`src/rtl/ws2812_frame_feeder.sv`:
```
// Pixel buffer and byte feeder for the WS2812 shifter: serves G,R,B bytes per pixel over request/valid.
// Define WS2812_FEEDER_BRIGHTNESS_EN to scale each fetched byte by (brightness+1)/256.
module ws2812_frame_feeder #(
    parameter int NUM_LEDS = 8,
    parameter int ADDR_W   = (NUM_LEDS > 1) ? $clog2(NUM_LEDS) : 1
) (
    input  logic              clk,
    input  logic              rst_n,
    input  logic              wr_en,
    input  logic [ADDR_W-1:0] wr_addr,
    input  logic [23:0]       wr_data,
    input  logic [7:0]        brightness,
    input  logic              start,
    output logic              busy,
    output logic              frame_done,
    output logic              trigger,
    input  logic              data_request,
    output logic [7:0]        data_out,
    output logic              data_valid
);

    typedef enum logic [2:0] {
        S_IDLE,
        S_FETCH,
        S_PRELOAD_WAIT,
        S_ARM,
        S_STREAM,
        S_DONE
    } state_t;

    localparam logic [ADDR_W-1:0] LAST_LED   = ADDR_W'(NUM_LEDS - 1);
    localparam logic [ADDR_W:0]   NUM_LEDS_W = (ADDR_W + 1)'(NUM_LEDS);

    state_t            state_q, state_d;
    logic [ADDR_W-1:0] led_idx_q, led_idx_d;
    logic [1:0]        byte_idx_q, byte_idx_d;
    logic              staged_q, staged_d;
    logic              last_q, last_d;
    logic              pending_q, pending_d;
    logic              busy_q, busy_d;
    logic              underrun_q, underrun_d;
    logic [7:0]        data_out_q, data_out_d;

    logic [23:0]       pix_mem [NUM_LEDS];
    logic [23:0]       rd_q;
    logic [7:0]        sel_byte;
    logic [7:0]        scaled_byte;
    logic              is_last_byte;

    // Buffer is not reset; the read port samples the current pixel every cycle and
    // the FSM only uses it in PRELOAD_WAIT, so late writes to unfetched pixels show up.
    always_ff @(posedge clk) begin
        if (wr_en && ({1'b0, wr_addr} < NUM_LEDS_W)) begin
            pix_mem[wr_addr] <= wr_data;
        end
        rd_q <= pix_mem[led_idx_q];
    end

    always_comb begin
        case (byte_idx_q)
            2'd0:    sel_byte = rd_q[15:8];
            2'd1:    sel_byte = rd_q[23:16];
            default: sel_byte = rd_q[7:0];
        endcase
    end

`ifdef WS2812_FEEDER_BRIGHTNESS_EN
    logic [15:0] product;
    assign product     = {8'd0, sel_byte} * ({8'd0, brightness} + 16'd1);
    assign scaled_byte = 8'(product >> 8);
`else
    logic unused_brightness;
    assign unused_brightness = ^brightness;
    assign scaled_byte       = sel_byte;
`endif

    assign is_last_byte = (led_idx_q == LAST_LED) && (byte_idx_q == 2'd2);

    always_comb begin
        state_d    = state_q;
        led_idx_d  = led_idx_q;
        byte_idx_d = byte_idx_q;
        staged_d   = staged_q;
        last_d     = last_q;
        pending_d  = pending_q;
        busy_d     = busy_q;
        underrun_d = underrun_q;
        data_out_d = data_out_q;

        if (start && busy_q) begin
            pending_d = 1'b1;
        end

        case (state_q)
            S_IDLE: begin
                if (start || pending_q) begin
                    led_idx_d  = '0;
                    byte_idx_d = 2'd0;
                    staged_d   = 1'b0;
                    last_d     = 1'b0;
                    pending_d  = 1'b0;
                    busy_d     = 1'b1;
                    state_d    = S_FETCH;
                end
            end
            S_FETCH: begin
                state_d = S_PRELOAD_WAIT;
            end
            S_PRELOAD_WAIT: begin
                data_out_d = scaled_byte;
                staged_d   = 1'b1;
                // The very first byte of a frame goes through ARM to kick the shifter.
                state_d    = ((led_idx_q == '0) && (byte_idx_q == 2'd0)) ? S_ARM : S_STREAM;
            end
            S_ARM, S_STREAM: begin
                if (data_request) begin
                    if (staged_q) begin
                        staged_d = 1'b0;
                        if (is_last_byte) begin
                            last_d  = 1'b1;
                            state_d = S_STREAM;
                        end else begin
                            if (byte_idx_q == 2'd2) begin
                                byte_idx_d = 2'd0;
                                led_idx_d  = led_idx_q + ADDR_W'(1);
                            end else begin
                                byte_idx_d = byte_idx_q + 2'd1;
                            end
                            state_d = S_FETCH;
                        end
                    end else begin
                        if (!last_q) begin
                            underrun_d = 1'b1;
                        end
                        state_d = S_DONE;
                    end
                end
            end
            S_DONE: begin
                busy_d  = 1'b0;
                state_d = S_IDLE;
            end
            default: begin
                state_d = S_IDLE;
            end
        endcase
    end

    always_ff @(posedge clk or negedge rst_n) begin
        if (!rst_n) begin
            state_q    <= S_IDLE;
            led_idx_q  <= '0;
            byte_idx_q <= 2'd0;
            staged_q   <= 1'b0;
            last_q     <= 1'b0;
            pending_q  <= 1'b0;
            busy_q     <= 1'b0;
            underrun_q <= 1'b0;
            data_out_q <= 8'd0;
        end else begin
            state_q    <= state_d;
            led_idx_q  <= led_idx_d;
            byte_idx_q <= byte_idx_d;
            staged_q   <= staged_d;
            last_q     <= last_d;
            pending_q  <= pending_d;
            busy_q     <= busy_d;
            underrun_q <= underrun_d;
            data_out_q <= data_out_d;
        end
    end

    assign busy       = busy_q;
    assign frame_done = (state_q == S_DONE);
    assign trigger    = (state_q == S_ARM);
    assign data_valid = staged_q;
    assign data_out   = data_out_q;

endmodule

```
`config.mk`:
```
export PLATFORM = asap7
export DESIGN_NAME = ws2812_frame_feeder
export DESIGN_NICKNAME = d
export VERILOG_FILES = /design/src/rtl/ws2812_frame_feeder.sv
export SDC_FILE = /design/constraint.sdc
export NUM_CORES = 1
export LEC_CHECK = 0
export CAP_MARGIN = 25
export CORE_MARGIN = 1
export CORE_UTILIZATION = 30
export CORNER = TC
export DETAILED_ROUTE_END_ITERATION = 8
export DONT_BUFFER_PORTS = 1
export PLACE_DENSITY = 0.56
export RECOVER_POWER = 50
export SLEW_MARGIN = 5
export SYNTH_ARGS = -nofsm -noshare
export SYNTH_HDL_FRONTEND = slang
export SYNTH_SLANG_ARGS = --single-unit
export TNS_END_PERCENT = 50
```
`constraint.sdc`:
```
# times in ps, capacitances in fF
create_clock -name clk -period 339 [get_ports clk]
set_input_delay 50.85 -clock clk [delete_from_list [all_inputs] [get_ports clk]]
set_output_delay 50.85 -clock clk [all_outputs]
set_load 0.5 [all_outputs]
```
==> results of run 1 <==
[cell usage after synthesis]
cell	n
AO22x2	1
TIEHIx1	1
OAI21x1	25
AO32x1	1
AO221x2	2
AOI221x1	1
NOR2x1	204
AO21x1	219
AO222x2	1
AND5x1	1
OR5x1	1
AND2x4	1
AND3x1	9
OA31x2	1
INVx1	106
DFFHQNx1	216
AND4x1	3
NOR3x1	1
OR2x2	25
AOI22x1	2
DFFASRHQNx1	19
OR3x1	34
BUFx2	83
BUFx3	1
OA21x2	39
OAI22x1	2
AOI21x1	3
OR4x1	1
OA211x2	81
OA22x2	1
BUFx6f	1
AO221x1	1
AND2x2	10
NAND2x1	90
[state kept, by name (all words and copies together) (netlist names)]
signal,cells
pix_mem,192
byte_idx_q,2
data_out,8
state_q,3
pending_q,1
data_valid,1
busy,1
led_idx_q,3
rd_q,24
[final timing paths]
| kind | cells after the start | end |
|---|---|---|
| worst max register to register | 5 | rd_q[12] |
| worst max-delay path | 2 | trigger |
| worst min-delay path | 2 | pix_mem[3][23] |
| max in group asynchronous | 3 | data_out[6] |
| min in group asynchronous | 3 | led_idx_q[0] |
| worst min register to register | 1 | busy |
[layout by cell type (no fill, tap or decap), drive strengths merged]
cell	count
AND2	11
AND3	9
AND4	3
AND5	1
AO21	219
AO22	1
AO221	3
AO222	1
AO32	1
AOI21	3
AOI22	2
AOI221	1
BUF	119
CKINVDC	1
DFFASRHQN	19
DFFHQN	216
INV	107
NAND2	90
NOR2	204
NOR3	1
OA21	39
OA211	81
OA22	1
OA31	1
OAI21	25
OAI22	2
OR2	25
OR3	34
OR4	1
OR5	1
TIEHI	19
[repair_timing]
action,CTS,global route
hold buffers,69,3
endpoints found under the hold margin,215,10
gates resized for setup,0,0
[metrics by stage]
stage                     power (mW)  utilization
after floorplan                 2.06            -
after global placement          2.13        0.307
after detailed placement        2.14        0.307
after CTS                       2.82        0.329
after global routing            2.90        0.329
final                           2.80        0.329
[cells by family (layout without fill, tap and decap cells)]
kind of cell / count (synthesis) / in the layout / share of synthesized area
AND/OR/NAND/NOR: 380 / 380 / 0.220
other: 1 / 19 / 0.000287
flip-flops: 235 / 235 / 0.460
AO/OA/AOI/OAI: 380 / 380 / 0.248
buffers and inverters: 191 / 227 / 0.0716
[layer usage]
metal	global-route usage	vias to the layer above
M2	0.155	5331
M5	0.00855	0
M4	0.0121	35
M1	-	3987
M7	0	-
M3	0.106	324
M6	0	0
[power groups by stage]
stage / combinational (mW) / sequential [mW] / clock [mW]
final: 0.842 / 1.30 / 0.653
after global routing: 0.893 / 1.32 / 0.690
after CTS: 0.846 / 1.31 / 0.665
after detailed placement: 0.807 / 1.33 / 0
after global placement: 0.803 / 1.33 / 0
after floorplan: 0.751 / 1.31 / 0
[critical path: stages, from the launching register on]
cell and delay, ps:
DFFASRHQNx1 96, NAND2x1 50, INVx1 22
[layout make-up]
class,count,share of cell area
tap,166,0.0292
sequential,235,0.423
tie,19,0.00501
clock inverter,2,0.00299
multi-input combinational,760,0.431
timing repair buffer,96,0.0462
clock buffer,23,0.0347
inverter,106,0.0280
==> impl_metrics.toml, run 1 <==
[floorplan]
die_x_um = 24.5
boundary_pin_count = 52
dieArea_um2 = 603
start_util = 0.302
core_ar_um2 = 505
dieHeight_um = 24.5
rows = 83

[worst_setup_path]
crit_path_start_kind = "register"
cp_data_arrival_time_ps = 252
worst-setup-path-type = "register to output port"
end_kind = "output port"
worstReg2RegStart = "led_idx_q[1]"
timing.critical_path.from = "state_q[2]"
worst-endpoint-required_ps = 288
critPathMaxFanout = 10
setup.reg_to_reg.worst_slack_ps = 44

[pwr]
peakVddDrop_uv = 4380
p_comb_frac = 0.301
leak_pwr_nw = 133
clock_power_share = 0.233
power.switching_fraction = 0.292
p_switching_mw = 0.818
p_per_area_nw_per_um2 = 16900
cell_internal_pwr_mw = 1.98
seqPwrFrac = 0.466

[placed_design]
place_area_um2 = 155
dpl.hpwl_mm = 1.69
port-buffer-count = 0
place_congestion = 0.526
cell_count_after_placement = 1310
pre_cts_slack_ps = 50.8

[yosys]
post_synth_inst_count = 1187
ys_seq_elements = 235
avgSynthCellArea_um2 = 0.129
synthDistinctLibCells = 34
top_cell_type_by_total_area_after_synthesis = "DFFHQNx1"
synth.yosys.seq_area_share = 0.460
syn_area_um2 = 153
synth_top_cell_area_share = 0.413
synth.top_cells.by_area = "DFFHQNx1 (41%), AO21x1 (13%), NOR2x1 (12%)"
synth.yosys.warnings = 1

[cells_and_area]
diodes = 0
fin_cells = 1407
finalInstanceArea_um2 = 166
fillerInstances = 2336
seq_area_um2 = 70.2
final_nets = 1273
flow.area_growth_from_synthesis_pct = 8.71
final_layout_size_suffix_gt1_frac = 0.229
multiInputGateArea_um2 = 71.4

[clock_network]
tritoncts.num_buffers = 15
cts.sinks = 235
number_of_setup_buffers_added_after_cts = 0
maximum_root_to_sink_buffer_count = 3
h_tree_depth_reported_by_cts = 1
tritoncts = "built"
clk_latency_worst_skew_pair_ps = 86
cts_root_buf = "BUFx8"
clock_pin_slew_on_the_worst_setup_and_hold_paths_ps = 17

[grt]
wire_length_of_the_first_global_routing_pass_mm = 4.53
grt_pass1_vias = 8474
global_route_overflow = 0
grt_start_max_net_pins = 69
grtUsageTotal = 0.0576

[run_status]
outcome = "finished clean"

[routing]
detailroute.via_count = 9677
maxUsedRoutingLayer = "M5"
drt_pre_antenna_iters = 3
post_route_wl_mm = 2.92
routedWlPerCell_um = 2.08
detail_route.vias_per_cell = 6.88
drc = 0
m3_wire_length_mm = 1.28
routed-wl-m4_um = 183
wl_m2_mm = 1.41
dr.first_iter.drc_count = 227
detail-route-antenna-nets = 0

[timing]
report.final.setup_viol = 0
transition_time_of_the_tightest_slew_check_pin_ps = 250
timing.slew.headroom = 0.218
tightest_hold_margin_ps = 4.67
unrepaired_setup_endpoints_after_global_routing = "no"
final.period_utilization = 0.894
totalNegativeSetupSlack_ps = 0
finalHoldViolations = 0
slew_viol_final = 0
skew_final_ps = 8.49
fmax_achieved_mhz = 3300
period_minus_ws_final_ps = 303
final_critical_path_setup_slack_ps = 36.0

[min_path]
timing.hold.worst.class = "primary input to register"
hold_crit_start = "wr_data[23]"

[flow_run]
max_cap_violations = 0
Power figures use the tool's default switching activity.
==> run 2: changes to the inputs <==
==> constraint.sdc (replaced) <==
# times in ps, capacitances in fF
create_clock -name clk -period 339 [get_ports clk]
set_input_delay 33.9 -clock clk [delete_from_list [all_inputs] [get_ports clk]]
set_output_delay 33.9 -clock clk [all_outputs]
set_load 0.5 [all_outputs]
==> run 2 against run 1 <==
  * Global-route usage barely moved
  * Critical path depth is 3 higher
  * Clock skew decreased by 1.7 ps
  * First-iteration DRC count grew 34%
  * Final cell count grew 1.9%
  * Flip-flop and latch count stayed put
  * Sequential share of layout area fell by 0.43 points
  * Maximum frequency up 5.0%
  * Design area up 1.0%
  * Via count is 0.19% higher
  * Clock power down 7.2%
  * Largest power group unchanged
==> impl_metrics.toml, run 2 (same netlist as run 1, synthesis figures left out) <==
[clock_network]
h_tree_depth_reported_by_cts = 1
cts_root_buf = "BUFx8"
clk_latency_worst_skew_pair_ps = 81
tritoncts.num_buffers = 14
maximum_root_to_sink_buffer_count = 3
tritoncts = "built"
cts.repair.resized = 0
clock_pin_slew_on_the_worst_setup_and_hold_paths_ps = 18
cts.sinks = 235

[routing]
post_route_wl_mm = 2.94
drt_pre_antenna_iters = 3
drc = 0
dr.first_iter.drc_count = 304
detailroute.via_count = 9695
detail-route-antenna-nets = 0
routedWlPerCell_um = 2.05
detail_route.vias_per_cell = 6.76

[floorplan]
die_x_um = 24.5
start_util = 0.302
core_ar_um2 = 505
rows = 83
boundary_pin_count = 52
dieHeight_um = 24.5
dieArea_um2 = 603

[timing]
finalHoldViolations = 0
period_minus_ws_final_ps = 288
unrepaired_setup_endpoints_after_global_routing = "no"
transition_time_of_the_tightest_slew_check_pin_ps = 255
report.final.setup_viol = 0
skew_final_ps = 6.83
fmax_achieved_mhz = 3470
final.period_utilization = 0.851
slew_viol_final = 0
timing.slew.headroom = 0.204
totalNegativeSetupSlack_ps = 0

[worst_setup_path]
worst-setup-path-type = "register to register"
worstPathCellList = "OR5x1 -> AND2x2 -> OA22x2 -> AOI22x1 -> BUFx2"
worst-endpoint-required_ps = 406
critical_path.max_stage_delay_ps = 106
r2r_endpoint = "state_q[2]"
setup.reg_to_reg.worst_slack_ps = 51
critPathMaxFanout = 13
timing.critical_path.from = "led_idx_q[1]"
crit_path_top_delay_cell = "DFFASRHQNx1"
cp_data_arrival_time_ps = 355
cp-endpoint = "state_q[2]"
crit_path_start_kind = "register"
worstReg2RegStart = "led_idx_q[1]"
end_kind = "register"
timing.reg2reg.worst_path_depth = 5

[pwr]
power.switching_fraction = 0.292
cell_internal_pwr_mw = 1.96
peakVddDrop_uv = 5160
p_switching_mw = 0.806
p_per_area_nw_per_um2 = 16500
leak_pwr_nw = 135
clock_power_share = 0.219
seqPwrFrac = 0.471
p_comb_frac = 0.309

[cells_and_area]
final_core_utilization = 0.332
flow.area_growth_from_synthesis_pct = 9.83
mostFrequentLayoutCell = "AO21x1"
top_register = "pix_mem"
largest_reg_flops = 192
commonest_non_fill_non_tap_cells_in_the_layout = "AO21x1 (219), DFFHQNx1 (216), NOR2x1 (204)"
diodes = 0
final_nets = 1301
final_layout_size_suffix_gt1_frac = 0.245

[min_path]
timing.hold.worst.class = "primary input to register"
hold_crit_start = "wr_data[18]"

[placed_design]
port-buffer-count = 0
dpl.hpwl_mm = 1.75
place_congestion = 0.533

[grt]
grtUsageTotal = 0.0581
grt_pass1_vias = 8820
global_route_overflow = 0
grt_start_max_net_pins = 52
wire_length_of_the_first_global_routing_pass_mm = 4.61

[flow_run]
max_cap_violations = 0

[run_status]
outcome = "finished clean"
## run 2: layout make-up
cell class	instances	area [um^2]
tie	19	0.831
tap	166	4.84
fill	2312	337
clock buffer	20	5.22
sequential	235	70.2
clock inverter	3	0.219
inverter	106	4.65
multi-input combinational	760	71.4
timing repair buffer	125	10.2
## run 2: how the worst min path moves through the flow
stage	endpoint	slack, ps	cells after the start
final	pix_mem[4][18]	1	3
after CTS	pix_mem[4][8]	0.3	3
after floorplan	busy	13	0
after global placement	busy	13	0
after global routing	pix_mem[3][10]	0.02	3
after detailed placement	busy	13	0
## run 2: layer usage
metal	routed length, um	up-vias	global-route usage	share of wire
M1	-	4042	-	-
M2	1440	5330	0.157	0.49
M3	1300	287	0.109	0.44
M4	165	36	0.0102	0.056
M5	42	0	0.00743	0.014
M6	0	0	0	0
M7	0	-	0	0
## run 2: power by group through the flow
stage / sequential (mW) / combinational [mW] / clock, mW
after floorplan: 1.31 / 0.751 / 0
after global placement: 1.33 / 0.806 / 0
after detailed placement: 1.33 / 0.810 / 0
after CTS: 1.31 / 0.860 / 0.618
after global routing: 1.31 / 0.907 / 0.641
final: 1.30 / 0.855 / 0.606
## run 2: critical path: cells and delay by family (launching register included)
kind | cells | cell delay [ps]
flip-flops | 1 | 106
buffers and inverters | 1 | 20
AO/OA/AOI/OAI | 2 | 39
AND/OR/NAND/NOR | 2 | 107
## run 2: timing repair
action / CTS / global route
endpoints found under the setup margin: 0 / 0
setup buffers: 0 / 0
endpoints found under the hold margin: 218 / 9
hold buffers: 94 / 3
## run 2: metrics by stage
| step | total power, mW | area, um^2 | setup WS [ps] | hold slack [ps] | std cells |
|---|---|---|---|---|---|
| finish | 2.76 | 168 | 50.5 | 1.31 | 1434 |
| global route | 2.86 | 168 | 40.6 | 0.0216 | 1434 |
| CTS | 2.78 | 168 | 49.5 | 0.301 | 1431 |
| detailed placement | 2.14 | 155 | 55.2 | 13.2 | 1314 |
| global placement | 2.14 | 155 | 57.9 | 13.1 | 1314 |
| floorplan | 2.06 | 153 | 70.8 | 12.7 | 1205 |
==> run 3: changes to the inputs <==
- clock period: 339 -> 306 ps (I/O delays scaled with it)
==> run 3 against run 2 <==
  * Routed wire length rose by 0.27%
  * Power rose by 11%
  * Critical path depth did not move
  * First-iteration DRC count fell by 28%
  * Clock skew fell by 0.22 ps
  * Largest cell class unchanged
  * Hold slack improved by 0.55 ps
  * Register-to-register slack got worse by 20 ps
==> impl_metrics.toml, run 3 (same netlist as run 1, synthesis figures left out) <==
[cells_and_area]
seq_area_um2 = 70.2
fin_cells = 1453
largest_reg_flops = 192
commonest_non_fill_non_tap_cells_in_the_layout = "AO21x1 (219), DFFHQNx1 (216), NOR2x1 (204)"
flow.area_growth_from_synthesis_pct = 10.9
diodes = 0
final_layout_size_suffix_gt1_frac = 0.256
mostFrequentLayoutCell = "AO21x1"
final_nets = 1319
multiInputGateArea_um2 = 71.4
top_register = "pix_mem"
fillerInstances = 2343

[floorplan]
die_x_um = 24.5
dieHeight_um = 24.5
dieArea_um2 = 603
core_ar_um2 = 505
start_util = 0.302
rows = 83
boundary_pin_count = 52

[placed_design]
pre_cts_slack_ps = 30.7
dpl.hpwl_mm = 1.77
cell_count_after_placement = 1315
port-buffer-count = 0
place_congestion = 0.534

[routing]
wl_m2_mm = 1.39
routedWlPerCell_um = 2.03
detail_route.vias_per_cell = 6.75
detail-route-antenna-nets = 0
drt_pre_antenna_iters = 4
post_route_wl_mm = 2.95
routed-wl-m4_um = 191
drc = 0
dr.first_iter.drc_count = 218
detailroute.via_count = 9809
m3_wire_length_mm = 1.32

[clock_network]
h_tree_depth_reported_by_cts = 1
cts-hold-fix-buffers = 110
cts.repair.resized = 0
number_of_setup_buffers_added_after_cts = 0
tritoncts = "built"
cts_root_buf = "BUFx8"
maximum_root_to_sink_buffer_count = 3
clk_latency_worst_skew_pair_ps = 81
clock_pin_slew_on_the_worst_setup_and_hold_paths_ps = 17
cts.sinks = 235
tritoncts.num_buffers = 15

[timing]
period_minus_ws_final_ps = 276
totalNegativeSetupSlack_ps = 0
skew_final_ps = 6.61
slew_viol_final = 0
tightest_hold_margin_ps = 1.86
report.final.setup_viol = 0
unrepaired_setup_endpoints_after_global_routing = "no"
timing.slew.headroom = 0.206
final.period_utilization = 0.901
transition_time_of_the_tightest_slew_check_pin_ps = 254
fmax_achieved_mhz = 3630
finalHoldViolations = 0
final_critical_path_setup_slack_ps = 30.3

[worst_setup_path]
worst-endpoint-required_ps = 366
setup.reg_to_reg.worst_slack_ps = 30
cp_data_arrival_time_ps = 336
end_kind = "register"
critPathMaxFanout = 6
worst-setup-path-type = "register to register"
crit_path_start_kind = "register"

[pwr]
power.total_mw = 3.08
leak_pwr_nw = 136
p_per_area_nw_per_um2 = 18200
peakVddDrop_uv = 5860

[grt]
global_route_overflow = 0
grt_pass1_vias = 9062
grtUsageTotal = 0.0580
grt_start_max_net_pins = 49
wire_length_of_the_first_global_routing_pass_mm = 4.62

[run_status]
outcome = "finished clean"

[min_path]
timing.hold.worst.class = "primary input to register"

[flow_run]
max_cap_violations = 0
==> run 3: layout make-up <==
| class | count | area share |
|---|---|---|
| inverter | 106 | 0.0275 |
| clock buffer | 18 | 0.0284 |
| tie | 19 | 0.00491 |
| sequential | 235 | 0.415 |
| timing repair buffer | 142 | 0.0660 |
| clock inverter | 7 | 0.00793 |
| tap | 166 | 0.0286 |
| multi-input combinational | 760 | 0.422 |
==> run 3: power breakdown <==
part	internal, mW	switching (mW)	leakage (nW)
clock	0.344	0.338	8.35
combinational	0.537	0.418	74.5
sequential	1.28	0.165	52.9
==> run 3: metrics by stage <==
step | utilization | cell area (um^2)
floorplan | - | 153
global placement | 0.308 | 155
detailed placement | 0.308 | 155
CTS | 0.336 | 169
global route | 0.335 | 169
finish | 0.335 | 169
==> run 3: per-layer routing <==
layer / vias to the layer above / global-route usage / part of all wire
M7: - / 0 / 0
M2: 5370 / 0.152 / 0.47
M4: 38 / 0.0106 / 0.065
M3: 322 / 0.112 / 0.45
M5: 0 / 0.00789 / 0.017
M6: 0 / 0 / 0
M1: 4079 / - / -
==> run 3: worst max-delay path, cell delays in order (launching register included) <==
cell	delay, ps
DFFASRHQNx1	77
AND2x4	34
AO32x1	42
AO22x2	42
OR4x1	42
OAI22x1	16
==> run 3: worst paths after layout <==
| check | cells after the start | endpoint | start |
|---|---|---|---|
| worst max-delay path | 5 | byte_idx_q[0] | state_q[1] |
| worst min-delay path | 3 | pix_mem[7][21] | wr_data[21] |
| worst max register to register | 5 | byte_idx_q[0] | state_q[1] |
| worst min register to register | 1 | busy | busy |
| max in group asynchronous | 4 | data_out[4] | rst_n |
| min in group asynchronous | 4 | state_q[1] | rst_n |
